[config.mk]
export PLATFORM = asap7
export DESIGN_NAME = mpu_sample_ctrl
export DESIGN_NICKNAME = d
export VERILOG_FILES = /design/src/rtl/mpu_ctrl_pkg.sv /design/src/rtl/mpu_frame_asm.sv /design/src/rtl/mpu_sample_ctrl.sv
export SDC_FILE = /design/constraint.sdc
export NUM_CORES = 1
export LEC_CHECK = 0
export BUFFER_PORTS_ARGS = -buffer_cell BUFx2_ASAP7_75t_R
export CAP_MARGIN = 20
export CORE_ASPECT_RATIO = 0.8
export CORE_UTILIZATION = 54
export CORNER = TC
export DETAILED_ROUTE_END_ITERATION = 12
export PLACE_DENSITY = 0.78
export SLEW_MARGIN = 40
export SYNTH_ARGS = -nofsm -noshare
export SYNTH_HDL_FRONTEND = slang
export SYNTH_SLANG_ARGS = --single-unit
[constraint.sdc]
# times in ps, capacitances in fF
create_clock -name clk -period 400 [get_ports clk]
set_input_delay 80 -clock clk [delete_from_list [all_inputs] [get_ports clk]]
set_output_delay 80 -clock clk [all_outputs]
set_load 2 [all_outputs]
[src/rtl/mpu_ctrl_pkg.sv]
// Shared types and constants for the MPU6050 sample controller.
// Byte order of one accel frame as it arrives from the I2C burst read.
package mpu_ctrl_pkg;

   typedef enum logic [2:0] {
      StOff,
      StHold,
      StPwrup,
      StInit,
      StInitWait,
      StStart,
      StStream,
      StFault
   } ctrl_state_t;

   localparam int unsigned FRAME_BYTES_DEF = 6;

   localparam int unsigned IDX_XH = 0;
   localparam int unsigned IDX_XL = 1;
   localparam int unsigned IDX_YH = 2;
   localparam int unsigned IDX_YL = 3;
   localparam int unsigned IDX_ZH = 4;
   localparam int unsigned IDX_ZL = 5;

   function automatic logic [7:0] sat_inc8(input logic [7:0] v);
      return (v == 8'hFF) ? v : v + 8'd1;
   endfunction

endpackage

[src/rtl/mpu_frame_asm.sv]
// Collects captured bytes into XH..ZL order and publishes a full sample
// with a one-cycle strobe the cycle after the last byte is captured.
module mpu_frame_asm
   import mpu_ctrl_pkg::*;
#(
   parameter int unsigned FRAME_BYTES = FRAME_BYTES_DEF
) (
   input  logic        clk,
   input  logic        rst_n,
   input  logic        i_byte_stb,
   input  logic [7:0]  i_byte,
   input  logic        i_clr,
   output logic [15:0] o_accel_x,
   output logic [15:0] o_accel_y,
   output logic [15:0] o_accel_z,
   output logic        o_sample_valid
);

   localparam int unsigned IDX_W = $clog2(FRAME_BYTES);

   logic [IDX_W-1:0] r_idx;
   logic [7:0]       r_buf   [FRAME_BYTES];
   logic [7:0]       w_frame [FRAME_BYTES];
   logic [15:0]      r_accel_x, r_accel_y, r_accel_z;
   logic             r_sample_valid;
   logic             w_last;

   assign w_last = i_byte_stb && (r_idx == IDX_W'(FRAME_BYTES - 1));

   // The final byte is still on i_byte when the frame completes.
   always_comb begin
      for (int k = 0; k < FRAME_BYTES; k++) begin
         w_frame[k] = (IDX_W'(k) == r_idx) ? i_byte : r_buf[k];
      end
   end

   always_ff @(posedge clk) begin
      if (!rst_n) begin
         r_idx          <= '0;
         r_sample_valid <= 1'b0;
         r_accel_x      <= '0;
         r_accel_y      <= '0;
         r_accel_z      <= '0;
         for (int k = 0; k < FRAME_BYTES; k++) r_buf[k] <= '0;
      end else begin
         r_sample_valid <= 1'b0;
         if (i_clr) begin
            r_idx <= '0;
         end else if (i_byte_stb) begin
            r_buf[r_idx] <= i_byte;
            if (w_last) begin
               r_idx          <= '0;
               r_accel_x      <= {w_frame[IDX_XH], w_frame[IDX_XL]};
               r_accel_y      <= {w_frame[IDX_YH], w_frame[IDX_YL]};
               r_accel_z      <= {w_frame[IDX_ZH], w_frame[IDX_ZL]};
               r_sample_valid <= 1'b1;
            end else begin
               r_idx <= r_idx + 1'b1;
            end
         end
      end
   end

   assign o_accel_x      = r_accel_x;
   assign o_accel_y      = r_accel_y;
   assign o_accel_z      = r_accel_z;
   assign o_sample_valid = r_sample_valid;

endmodule

[src/rtl/mpu_sample_ctrl.sv]
// Sequences the I2C master for the MPU6050: reset, power-up wait, init,
// continuous burst reads, and fault recovery by resetting the master.
module mpu_sample_ctrl
   import mpu_ctrl_pkg::*;
#(
   parameter int unsigned CLK_MAIN     = 50000000,
   parameter int unsigned PWRUP_CYCLES = 5000000,
   parameter int unsigned RST_CYCLES   = 16,
   parameter int unsigned INIT_TIMEOUT = 250000,
   parameter int unsigned BYTE_TIMEOUT = 100000,
   parameter int unsigned GAP_CYCLES   = 2000,
   parameter int unsigned RETRY_WAIT   = 500000,
   parameter int unsigned FRAME_BYTES  = FRAME_BYTES_DEF
) (
   input  logic        clk,
   input  logic        rst_n,
   input  logic        i_enable,
   output logic        o_iic_rst_n,
   output logic        o_iic_init,
   output logic        o_iic_transfer,
   input  logic        i_iic_busy,
   input  logic        i_iic_data_valid,
   input  logic [7:0]  i_iic_data,
   output logic [15:0] o_accel_x,
   output logic [15:0] o_accel_y,
   output logic [15:0] o_accel_z,
   output logic        o_sample_valid,
   output logic        o_running,
   output logic        o_fault,
   output logic [7:0]  o_err_cnt
);

   // Byte order and packing are fixed for the six-byte accel burst.
   if (FRAME_BYTES != 6 || CLK_MAIN == 0) begin : g_bad_cfg
      $error("mpu_sample_ctrl: unsupported configuration");
   end

   ctrl_state_t r_state, w_state_nxt;
   logic [31:0] r_cnt, w_cnt_nxt;
   logic [31:0] r_gap_cnt, w_gap_nxt;
   logic        r_busy_seen;
   logic        r_dv_prev;
   logic [7:0]  r_err_cnt;
   logic        w_stream, w_cap, w_gap_hit, w_asm_clr, w_state_chg;

   assign w_stream    = (r_state == StStream);
   assign w_cap       = w_stream && i_iic_data_valid && !r_dv_prev;
   assign w_gap_hit   = w_stream && !w_cap && (r_gap_cnt == GAP_CYCLES - 1);
   // Anything outside STREAM discards a partial frame.
   assign w_asm_clr   = !w_stream || w_gap_hit;
   assign w_state_chg = (w_state_nxt != r_state);

   always_comb begin
      w_state_nxt = r_state;
      unique case (r_state)
         StOff:      if (i_enable) w_state_nxt = StHold;
         StHold:     if (r_cnt == RST_CYCLES - 1) w_state_nxt = StPwrup;
         StPwrup:    if (r_cnt == PWRUP_CYCLES - 1) w_state_nxt = StInit;
         StInit:     w_state_nxt = StInitWait;
         StInitWait: begin
            if (r_busy_seen && !i_iic_busy)         w_state_nxt = StStart;
            else if (r_cnt == INIT_TIMEOUT - 1)    w_state_nxt = StFault;
         end
         StStart:    w_state_nxt = StStream;
         StStream:   if (!w_cap && r_cnt == BYTE_TIMEOUT - 1) w_state_nxt = StFault;
         StFault:    if (r_cnt == RETRY_WAIT - 1) w_state_nxt = StHold;
         default:    w_state_nxt = StOff;
      endcase
      if (!i_enable) w_state_nxt = StOff;
   end

   always_comb begin
      w_cnt_nxt = r_cnt + 32'd1;
      if (w_state_chg || r_state == StOff || w_cap) w_cnt_nxt = '0;
      w_gap_nxt = r_gap_cnt + 32'd1;
      if (!w_stream || w_cap || w_gap_hit) w_gap_nxt = '0;
   end

   always_ff @(posedge clk) begin
      if (!rst_n) begin
         r_state     <= StOff;
         r_cnt       <= '0;
         r_gap_cnt   <= '0;
         r_busy_seen <= 1'b0;
         r_dv_prev   <= 1'b0;
         r_err_cnt   <= '0;
      end else begin
         r_state   <= w_state_nxt;
         r_cnt     <= w_cnt_nxt;
         r_gap_cnt <= w_gap_nxt;
         r_dv_prev <= i_iic_data_valid;
         if (w_state_chg) begin
            r_busy_seen <= 1'b0;
         end else if (r_state == StInitWait && i_iic_busy) begin
            r_busy_seen <= 1'b1;
         end
         if (w_state_nxt == StFault && r_state != StFault) begin
            r_err_cnt <= sat_inc8(r_err_cnt);
         end
      end
   end

   assign o_iic_rst_n    = r_state inside {StPwrup, StInit, StInitWait, StStart, StStream};
   assign o_iic_init     = (r_state == StInit);
   assign o_iic_transfer = (r_state == StStart);
   assign o_running      = w_stream;
   assign o_fault        = (r_state == StFault);
   assign o_err_cnt      = r_err_cnt;

   mpu_frame_asm #(
      .FRAME_BYTES (FRAME_BYTES)
   ) u_frame_asm (
      .clk            (clk),
      .rst_n          (rst_n),
      .i_byte_stb     (w_cap),
      .i_byte         (i_iic_data),
      .i_clr          (w_asm_clr),
      .o_accel_x      (o_accel_x),
      .o_accel_y      (o_accel_y),
      .o_accel_z      (o_accel_z),
      .o_sample_valid (o_sample_valid)
   );

endmodule
# == Yosys cells after proc, flatten, opt, wreduce, memory -nomap -nowiden ==
# Memory sizes are Yosys's and may differ from the RTL's. A register that Yosys moved wholly into a read port is not among the register bits.
# Index checks and enable logic that the tools add are counted.
# totals
register_bits,97
ram_bits,48
memories,1
# classes
add_sub_neg,4
eq_ne,20
n_mux,20
bitwise_logic,4
reduce_logical,33
# memory_table
memory,depth,width,read_ports,rd_clocked_by_memory_dff,write_ports,line,text
u_frame_asm.r_buf,6,8,6,5,6,mpu_frame_asm.sv:22,logic [7:0] r_buf [FRAME_BYTES];
# ops
cell,count
"32-bit by 1-bit adder with 32-bit output, second input constant",2
"32-bit by 11-bit equality test with 1-bit output, second input constant",1
"32-bit by 17-bit equality test with 1-bit output, second input constant",1
"32-bit by 18-bit equality test with 1-bit output, second input constant",1
"32-bit by 19-bit equality test with 1-bit output, second input constant",1
"32-bit by 23-bit equality test with 1-bit output, second input constant",1
"32-bit by 4-bit equality test with 1-bit output, second input constant",1
3-bit two-way mux,9
8-bit two-way mux,3
3-bit case mux with 8 select lines,1
"3-bit equality test, second input constant",6
1-bit logical AND,9
1-bit logical NOT,9
"8-bit by 1-bit adder with 8-bit output, second input constant",1
"8-bit equality test, second input constant",1
2-bit OR reduction,4
8-bit OR reduction,1
1-bit two-way mux,7
"3-bit by 2-bit equality test with 1-bit output, second input constant",2
"3-bit equality test, first input constant",2
1-bit logical OR,5
5-bit nonzero test,1
1-bit inverter,4
"3-bit by 1-bit adder with 3-bit output, second input constant",1
other kinds (7),7

# == Longest topological paths before layout ==
# Gate-level depths: netlist of the first run.
# depth
depth_word,12
ltp_mapped,10
depth_no_buf,7

# == Modules after synthesis ==
# Synthesis of the first run repeated with hierarchy kept, for this count alone.
# unflattened
cells_unflattened,869
area_unflattened_um2,113.447
# by_module_without_submodules
mod,n_inst,cells_per_inst,area_per_inst_um2
mpu_sample_ctrl,1,449,60.507
mpu_frame_asm,1,420,52.940

# == Least setup slack after synthesis of the first run ==
# OpenSTA, ideal clock, no wires.
# synth_timing
path_kind,reg-to-reg
start,reg r_cnt[4]
end,reg r_cnt[31]
t_arrival_ps,417.1
t_required_ps,379.5
slack_ps,-37.6
stages_incl_launch_ff,10
path_buffers,2
period_less_slack_ps,437.6
path_cell_list,DFFHQNx1 OR5x2 OR4x1 BUFx2 OR3x1 BUFx3 OR3x1 OR5x1 XOR2x2 AND4x2
# synth_between
elab_chain_len,9
elab_cells_between_ends,19
cone_classes,add/sub: 1; eq/ne: 6; mux: 8; reduce/logical: 4
# synth_lines
element,line,text
start: declaration,mpu_sample_ctrl.sv:39,"logic [31:0] r_cnt, w_cnt_nxt;"
start signal: assignment,mpu_sample_ctrl.sv:89,r_cnt <= w_cnt_nxt;
32-bit by 18-bit equality test with 1-bit output or 32-bit by 17-bit equality test with 1-bit output (tied branches),"mpu_sample_ctrl.sv:62, mpu_sample_ctrl.sv:65",
3-bit two-way mux or 1-bit logical AND (tied branches),"mpu_sample_ctrl.sv:62, mpu_sample_ctrl.sv:65",
"3-bit two-way mux, on equally long branches","mpu_sample_ctrl.sv:61, mpu_sample_ctrl.sv:65",
3-bit case mux with 8 select lines,mpu_sample_ctrl.sv:55,unique case (r_state)
3-bit two-way mux,mpu_sample_ctrl.sv:69,if (!i_enable) w_state_nxt = StOff;
3-bit inequality test,mpu_sample_ctrl.sv:51,assign w_state_chg = (w_state_nxt != r_state);
1-bit logical OR (2 in a row),mpu_sample_ctrl.sv:74,if (w_state_chg || r_state == StOff || w_cap) w_cnt_nxt = '0;
2-bit OR reduction (no line),--,
# Parallel ways exist; a longest one is shown, timed or not.
# A chain may end at the register's enable or synchronous reset.

# == Worst setup path after layout of the first run ==
# layout_timing
start,reg r_cnt[2]
end,reg r_cnt[9]
# Same word-level chain as after synthesis.

==> results of run 1 <==
==> stage by stage <==
| step | std cells | cell area, µm² | setup TNS (ps) | setup slack [ps] |
|---|---|---|---|---|
| after floorplan | 833 | 111 | -366 | -26.2 |
| after global placement | 996 | 119 | 0 | 17.2 |
| after detailed placement | 996 | 119 | 0 | 14.4 |
| after CTS | 1028 | 127 | 0 | 16.1 |
| after global routing | 1028 | 127 | 0 | 0.864 |
| final | 1028 | 127 | 0 | 5.59 |
==> final timing paths <==
kind,slack [ps],end,start,cells after the start
worst min register to register,47,u_frame_asm.o_accel_x[7],u_frame_asm.r_buf[1][7],1
worst max-delay path,6,r_cnt[9],r_cnt[2],8
worst min-delay path,18,u_frame_asm.r_buf[4][7],i_iic_data[7],2
worst max register to register,6,r_cnt[9],r_cnt[2],8
==> cell usage in the layout (no fill, tap or decap), drive strengths merged <==
| cell | count |
|---|---|
| NOR3 | 2 |
| AOI21 | 7 |
| INV | 129 |
| OR5 | 15 |
| AO31 | 5 |
| CKINVDC | 9 |
| OA211 | 11 |
| OAI21 | 20 |
| NAND2 | 42 |
| AND3 | 95 |
| OR4 | 17 |
| OA21 | 6 |
| OR3 | 41 |
| OR2 | 22 |
| OA33 | 1 |
| AND4 | 40 |
| BUF | 132 |
| XNOR2 | 11 |
| AND5 | 13 |
| AO21 | 49 |
| OA22 | 1 |
| OAI22 | 40 |
| XOR2 | 16 |
| DFFHQN | 169 |
| NOR2 | 15 |
| AND2 | 20 |
| NAND3 | 6 |
==> layer usage <==
metal	GRT usage, %	up-vias	share of wire (%)
M1	-	3059	-
M2	24.0	4091	42
M3	17.1	443	45
M4	2.91	59	10
M5	1.91	0	2.5
M6	0	0	0
M7	0	-	0
==> logic make-up after synthesis <==
family | after synthesis | synth area share, %
simple gates | 328 | 28.4
xor+xnor | 27 | 3.92
buf+inv | 169 | 8.10
flops | 169 | 44.6
compound gates | 140 | 15.0
==> final cells by class <==
type / instances / area (µm²) / share of cell area (%)
Multi-Input combinational cell: 495 / 52.3 / 41.3
Sequential cell: 169 / 49.3 / 38.9
Timing Repair Buffer: 113 / 9.04 / 7.14
Inverter: 125 / 5.47 / 4.32
Clock buffer: 19 / 4.24 / 3.35
Clock inverter: 13 / 3.46 / 2.73
Tap cell: 94 / 2.74 / 2.17
==> worst register-to-register path: stages, from the launching register on <==
cell,delay (ps)
DFFHQNx1_ASAP7_75t_R,64
OR4x1_ASAP7_75t_R,54
OR3x1_ASAP7_75t_R,38
OR5x1_ASAP7_75t_R,55
OA211x2_ASAP7_75t_R,38
AOI21x1_ASAP7_75t_R,17
XNOR2x2_ASAP7_75t_R,26
BUFx6f_ASAP7_75t_R,26
AND5x1_ASAP7_75t_R,60
==> where the power goes <==
group / switching (W) / internal, W
Sequential: 0.000000539 / 0.000500
Combinational: 0.0000266 / 0.0000106
Clock: 0.000228 / 0.000251
==> sequential cells by signal (all words and copies together) (netlist names) <==
| register | cells |
|---|---|
| r_busy_seen | 1 |
| u_frame_asm.o_sample_valid | 1 |
| r_state | 3 |
| r_cnt | 32 |
| o_err_cnt | 8 |
| r_dv_prev | 1 |
| u_frame_asm.o_accel_x | 16 |
| u_frame_asm.o_accel_z | 16 |
| u_frame_asm.r_idx | 3 |
| u_frame_asm.r_buf | 40 |
| u_frame_asm.o_accel_y | 16 |
| r_gap_cnt | 32 |
==> impl_summary.log, run 1 <==
INFO  metric worst_ir_drop_vdd = 0.00480 V
INFO  metric worstSkewPairLatency = 86 ps
INFO  metric timing.critical_path.slowest_stage_cell = DFFHQNx1_ASAP7_75t_R
INFO  metric yosys-top-cells-area = DFFHQNx1_ASAP7_75t_R 45%, AND3x1_ASAP7_75t_R 7.5%, OAI22x1_ASAP7_75t_R 5.3%
INFO  metric die_y_extent = 14.8 µm
INFO  metric fmax = 2540 MHz
INFO  metric static_power_due_to_leakage = 123 nW
INFO  metric cts-buffers-inserted = 17
INFO  metric route.m4.wl = 213 µm
INFO  metric critical_path_peak_fanout = 33
INFO  metric grt_max_degree = 39
INFO  metric filler_cell_count = 1,055
INFO  metric slowest_delay = 64 ps
INFO  metric synth.distinct_cells = 31
INFO  metric routedLengthm2 = 860 µm
INFO  metric setup_viol = 0
INFO  metric cts_post_setup_buffers_inserted = 0
INFO  metric yosysTopAreaCell = DFFHQNx1_ASAP7_75t_R
INFO  metric syn_avg_cell_area = 0.133 µm²
INFO  metric cts.sinks = 169
INFO  metric boundaryPins = 75
INFO  metric maxCapViolations = 0
INFO  metric ctsResizeCount = 0
INFO  metric seq_area_frac_synth = 44.6%
INFO  metric tritoncts = built
INFO  metric async_reset_ff_share = 0%
INFO  metric design.core.area = 202 µm²
INFO  metric yosys_warnings = 1
INFO  metric number_of_global_route_vias_before_repair = 6,864
INFO  metric ant_nets = 0
INFO  metric chain_of_cells_forming_the_critical_path = OR4x1 > OR3x1 > OR5x1 > OA211x2 > AOI21x1 > XNOR2x2 > BUFx6f > AND5x1
INFO  metric detailedRoute.firstPassIterationCount = 4
INFO  metric clock_tree.root_cell = BUFx4_ASAP7_75t_R
INFO  metric worstPathBufferInverterCount = 1
INFO  metric final_max_slew_viol_count = 0
INFO  metric timing.final.crit_share = 98.6%
INFO  metric synth_seq_cells = 169
INFO  metric dr_total_vias = 7,652
INFO  metric io_buffer_count = 74
INFO  metric power.density = 8040 nW/µm²
INFO  metric synthFlopType = DFFHQNx1_ASAP7_75t_R
INFO  metric clkSlewWorstSetupHoldPaths = 18 ps
INFO  metric hold_buffers = 0
INFO  metric final_layout_net_count = 934
INFO  metric start_util = 54.7%
INFO  metric slew-limit-headroom = 60.1%
INFO  metric worst-setup-path-type = register to register
INFO  metric hold_viol_final = 0
INFO  metric min_path_type = input pin to register
INFO  metric gp_congestion = 0.565
INFO  metric layout-area-overhead-vs-synth = 14.5%
INFO  metric timing.hold.ws = 18.3 ps
INFO  metric design.die.area = 266 µm²
INFO  metric start_kind = register
INFO  metric post_synth_instance_area = 111 µm²
INFO  metric grt_setup_unrepaired = no
INFO  metric hpwlAfterDp = 1470 µm
INFO  metric finClkSkew = 7.07 ps
INFO  metric globalRoute.totalOverflow = 0
INFO  metric antenna_cells_inserted = 0
INFO  metric drt-initial-drc-count = 183
INFO  metric cts-root-to-sink-buffers = 2
INFO  metric critical-path-top-delay-family = simple AND/OR/NAND/NOR gates
INFO  metric postSynthCellCount = 833
INFO  metric grtUsageTotal = 9.39%
INFO  metric route.detailed.wl_per_inst = 2.00 µm
INFO  metric run_status = finished, final reports clean
INFO  metric htree_num_levels = 4
INFO  metric route.detailed.vias_per_inst = 7.44
INFO  metric crit_path_end_kind = register
INFO  metric synth_top_cells_by_count = 169 x DFFHQNx1_ASAP7_75t_R, 125 x INVx1_ASAP7_75t_R, 95 x AND3x1_ASAP7_75t_R, 49 x AO21x1_ASAP7_75t_R, 42 x NAND2x1_ASAP7_75t_R
INFO  metric core.rowCount = 47
INFO  metric finalCriticalPeriod = 394 ps
INFO  metric die_w = 18.0 µm
INFO  metric critical_path_arrival = 464 ps
INFO  metric wl_m3 = 933 µm
INFO  metric yosysMostFrequentCell = DFFHQNx1_ASAP7_75t_R
INFO  metric grt_first_pass_wirelength = 3260 µm
INFO  metric worst-endpoint-required = 469 ps
INFO  metric worstMarginPinSlew = 128 ps
INFO  metric final_routed_drc_violation_total = 0
INFO  metric share_of_yosys_cell_area_claimed_by_the_top_area_cell_type = 44.6%
INFO  metric syn_nets = 846
INFO  metric fin_util = 62.6%
INFO  metric p_total = 0.00102 W
INFO  metric totalWireLength = 2060 µm
INFO  metric post_route_cells_drive_above_1_share = 28.7%
Power figures use the tool's default switching activity.
==> run 2: changes to the inputs <==
--- a/config.mk
+++ b/config.mk
@@ -8,10 +8,11 @@
 export BUFFER_PORTS_ARGS = -buffer_cell BUFx2_ASAP7_75t_R
 export CAP_MARGIN = 20
 export CORE_ASPECT_RATIO = 0.8
-export CORE_UTILIZATION = 54
+export CORE_UTILIZATION = 55
 export CORNER = TC
+export CTS_BUF_LIST = BUFx4_ASAP7_75t_R BUFx8_ASAP7_75t_R
 export DETAILED_ROUTE_END_ITERATION = 12
-export PLACE_DENSITY = 0.78
+export PLACE_DENSITY = 0.79
 export SLEW_MARGIN = 40
 export SYNTH_ARGS = -nofsm -noshare
 export SYNTH_HDL_FRONTEND = slang
==> run 2 against run 1 <==
Against the previous run:
- clock-buffer cell count is 2 lower
- setup slack better by 1.1 ps
- global-route usage is 0.24 points higher
- worst hold slack better by 3.3 ps
- fmax is 0.28% higher
- total power is 7.4% lower
- largest power group unchanged
==> impl_summary.log, run 2 (synthesis gave the netlist of run 1 again) <==
INFO  metric hpwlAfterDp = 1480 µm (+0.68%)
INFO  metric layout.cells.most_common_list = 169 x DFFHQNx1_ASAP7_75t_R, 125 x INVx1_ASAP7_75t_R, 95 x AND3x1_ASAP7_75t_R
INFO  metric p_total = 0.000942 W (-7.4%)
INFO  metric routedLengthm2 = 862 µm (+0.23%)
INFO  metric crit_path_end_kind = register
INFO  metric grt_first_pass_wirelength = 3340 µm (+2.3%)
INFO  metric grtUsageTotal = 9.62% (+0.24 points)
INFO  metric place_inst = 991 (-0.50%)
INFO  metric worst_ir_drop_vdd = 0.00355 V (-26%)
INFO  metric run_status = finished, final reports clean
INFO  metric detailedRoute.firstPassIterationCount = 4 (unchanged)
INFO  metric hold_viol_final = 0 (unchanged)
INFO  metric htree_num_levels = 4 (unchanged)
INFO  metric post_route_cells_drive_above_1_share = 28.5% (-0.15 points)
INFO  metric chain_of_cells_forming_the_critical_path = OR4x1 > OR5x1 > OR5x1 > OA211x2 > AOI21x1 > XNOR2x2 > BUFx6f > AND5x1
INFO  metric switchingPower = 0.000260 W (+1.9%)
INFO  metric fmax = 2540 MHz (+0.28%)
INFO  metric proportion_of_power_drawn_by_flip_flops_and_latches = 52.9% (+3.7 points)
INFO  metric worstMarginPinSlew = 125 ps (-2.67 ps)
INFO  metric design.core.area = 197 µm² (-2.8%)
INFO  metric power_report.internal_total = 0.000682 W (-10%)
INFO  metric critical-path-top-delay-family = simple AND/OR/NAND/NOR gates
INFO  metric grt_max_degree = 34 (-13%)
INFO  metric biggestRegsByFlops = u_frame_asm.r_buf x40, r_cnt x32, r_gap_cnt x32
INFO  metric finClkSkew = 6.97 ps (-0.0970 ps)
INFO  metric design.die.area = 262 µm² (-1.6%)
INFO  metric static_power_due_to_leakage = 121 nW (-1.8%)
INFO  metric mostFrequentLayoutCell = DFFHQNx1_ASAP7_75t_R
INFO  metric timing.hold.ws = 21.6 ps (+3.34 ps)
INFO  metric power.share.combinational = 4.0% (+0.3 points)
INFO  metric cts-root-to-sink-buffers = 2 (unchanged)
INFO  metric fin_util = 63.7% (+1.1 points)
INFO  metric critical_path_peak_fanout = 33 (unchanged)
INFO  metric max_flop_register = u_frame_asm.r_buf
INFO  metric timing.critical_path.slowest_stage_cell = DFFHQNx1_ASAP7_75t_R
INFO  metric core.rowCount = 46 (-2.1%)
INFO  metric final_max_slew_viol_count = 0 (unchanged)
INFO  metric crit_top_cell = OR5x1_ASAP7_75t_R
INFO  metric grt_setup_unrepaired = no
INFO  metric worst-endpoint-required = 466 ps (-3 ps)
INFO  metric slew-limit-headroom = 61.0% (+0.83 points)
INFO  metric worstSkewPairLatency = 82 ps (-4 ps)
INFO  metric worstPathBufferInverterCount = 1 (unchanged)
INFO  metric route.detailed.wl_per_inst = 2.01 µm (+0.39%)
INFO  metric setup_viol = 0 (unchanged)
INFO  metric die_w = 17.8 µm (-0.81%)
INFO  metric final_layout_net_count = 932 (-0.21%)
INFO  metric worst-setup-path-type = register to register
INFO  metric cts-buffers-inserted = 17 (unchanged)
INFO  metric number_of_global_route_vias_before_repair = 6,929 (+0.95%)
INFO  metric postLayoutSetupSlackWorst = 6.69 ps (+1.10 ps)
INFO  metric cts.sinks = 169 (unchanged)
INFO  metric die_y_extent = 14.7 µm (-0.79%)
INFO  metric antenna_cells_inserted = 0 (unchanged)
INFO  metric final_routed_drc_violation_total = 0 (unchanged)
INFO  metric clkSlewWorstSetupHoldPaths = 21 ps (+3 ps)
INFO  metric route.detailed.vias_per_inst = 7.46 (+0.18%)
INFO  metric totalWireLength = 2060 µm (unchanged)
INFO  metric number_of_flip_flops_under_the_largest_register_name = 40 (unchanged)
INFO  metric clock_power_share = 43.1% (-4.0 points)
INFO  metric power_switching_share = 27.6% (+2.5 points)
INFO  metric finalCriticalPeriod = 393 ps (-1.10 ps)
INFO  metric ant_nets = 0 (unchanged)
INFO  metric start_kind = register
INFO  metric layout-area-overhead-vs-synth = 13.2%
INFO  metric drt-initial-drc-count = 160 (-13%)
INFO  metric critical_path_arrival = 459 ps (-4 ps)
INFO  metric slowest_delay = 70 ps (+6 ps)
INFO  metric maxCapViolations = 0 (unchanged)
INFO  metric tritoncts = built
INFO  metric dp_slack = 11.4 ps (-3.05 ps)
INFO  metric globalRoute.totalOverflow = 0 (unchanged)
INFO  metric clock_tree.root_cell = BUFx4_ASAP7_75t_R
INFO  metric cts_post_setup_buffers_inserted = 0 (unchanged)
INFO  metric wl_m3 = 943 µm (+1.1%)
INFO  metric route.m4.wl = 217 µm (+1.9%)
INFO  metric start_util = 56.2% (+1.6 points)
INFO  metric io_buffer_count = 74 (unchanged)
INFO  metric top_layer_in_use = M5
INFO  metric gp_congestion = 0.563 (-0.48%)
INFO  metric power.density = 7530 nW/µm² (-6.4%)
INFO  metric timing.final.crit_share = 98.3% (-0.28 points)
INFO  metric dr_total_vias = 7,636 (-0.21%)
INFO  metric hold_buffers = 0 (unchanged)
INFO  metric ctsResizeCount = 0 (unchanged)
INFO  metric min_path_type = input pin to register
INFO  metric finish.cell_count_without_fillers = 1,024 (-0.39%)
INFO  metric boundaryPins = 75 (unchanged)
==> run 2: metrics by stage <==
step	setup TNS [ps]	area (µm²)
global route	0	125
global placement	0	119
detailed placement	0	119
CTS	0	125
floorplan	-366	111
finish	0	125
==> run 2: final cells by class <==
class	count	area (µm²)
timing repair buffer	111	8.92
multi-input combinational	495	52.3
fill	1007	71.4
tap	92	2.68
clock buffer	17	2.90
sequential	169	49.3
inverter	125	5.47
clock inverter	15	3.59
==> run 2: final timing paths <==
check / to / startpoint / cells past startpoint / slack, ps
worst min-delay path: r_dv_prev / i_iic_data_valid / 2 / 22
worst max register to register: r_cnt[6] / r_cnt[18] / 8 / 7
worst min register to register: u_frame_asm.o_accel_z[9] / u_frame_asm.r_buf[4][1] / 1 / 48
worst max-delay path: r_cnt[6] / r_cnt[18] / 8 / 7
==> run 2: power by group through the flow <==
stage | clock, W | sequential, W | combinational (W)
floorplan | 0 | 0.000519 | 0.0000320
global placement | 0 | 0.000519 | 0.0000370
detailed placement | 0 | 0.000519 | 0.0000370
CTS | 0.000408 | 0.000499 | 0.0000371
global route | 0.000422 | 0.000498 | 0.0000387
finish | 0.000406 | 0.000499 | 0.0000372
==> run 2: metal layers <==
layer	GRT usage, %	vias up
M7	0	-
M2	23.9	4101
M4	3.55	54
M3	17.9	426
M1	-	3055
M6	0	0
M5	1.71	0
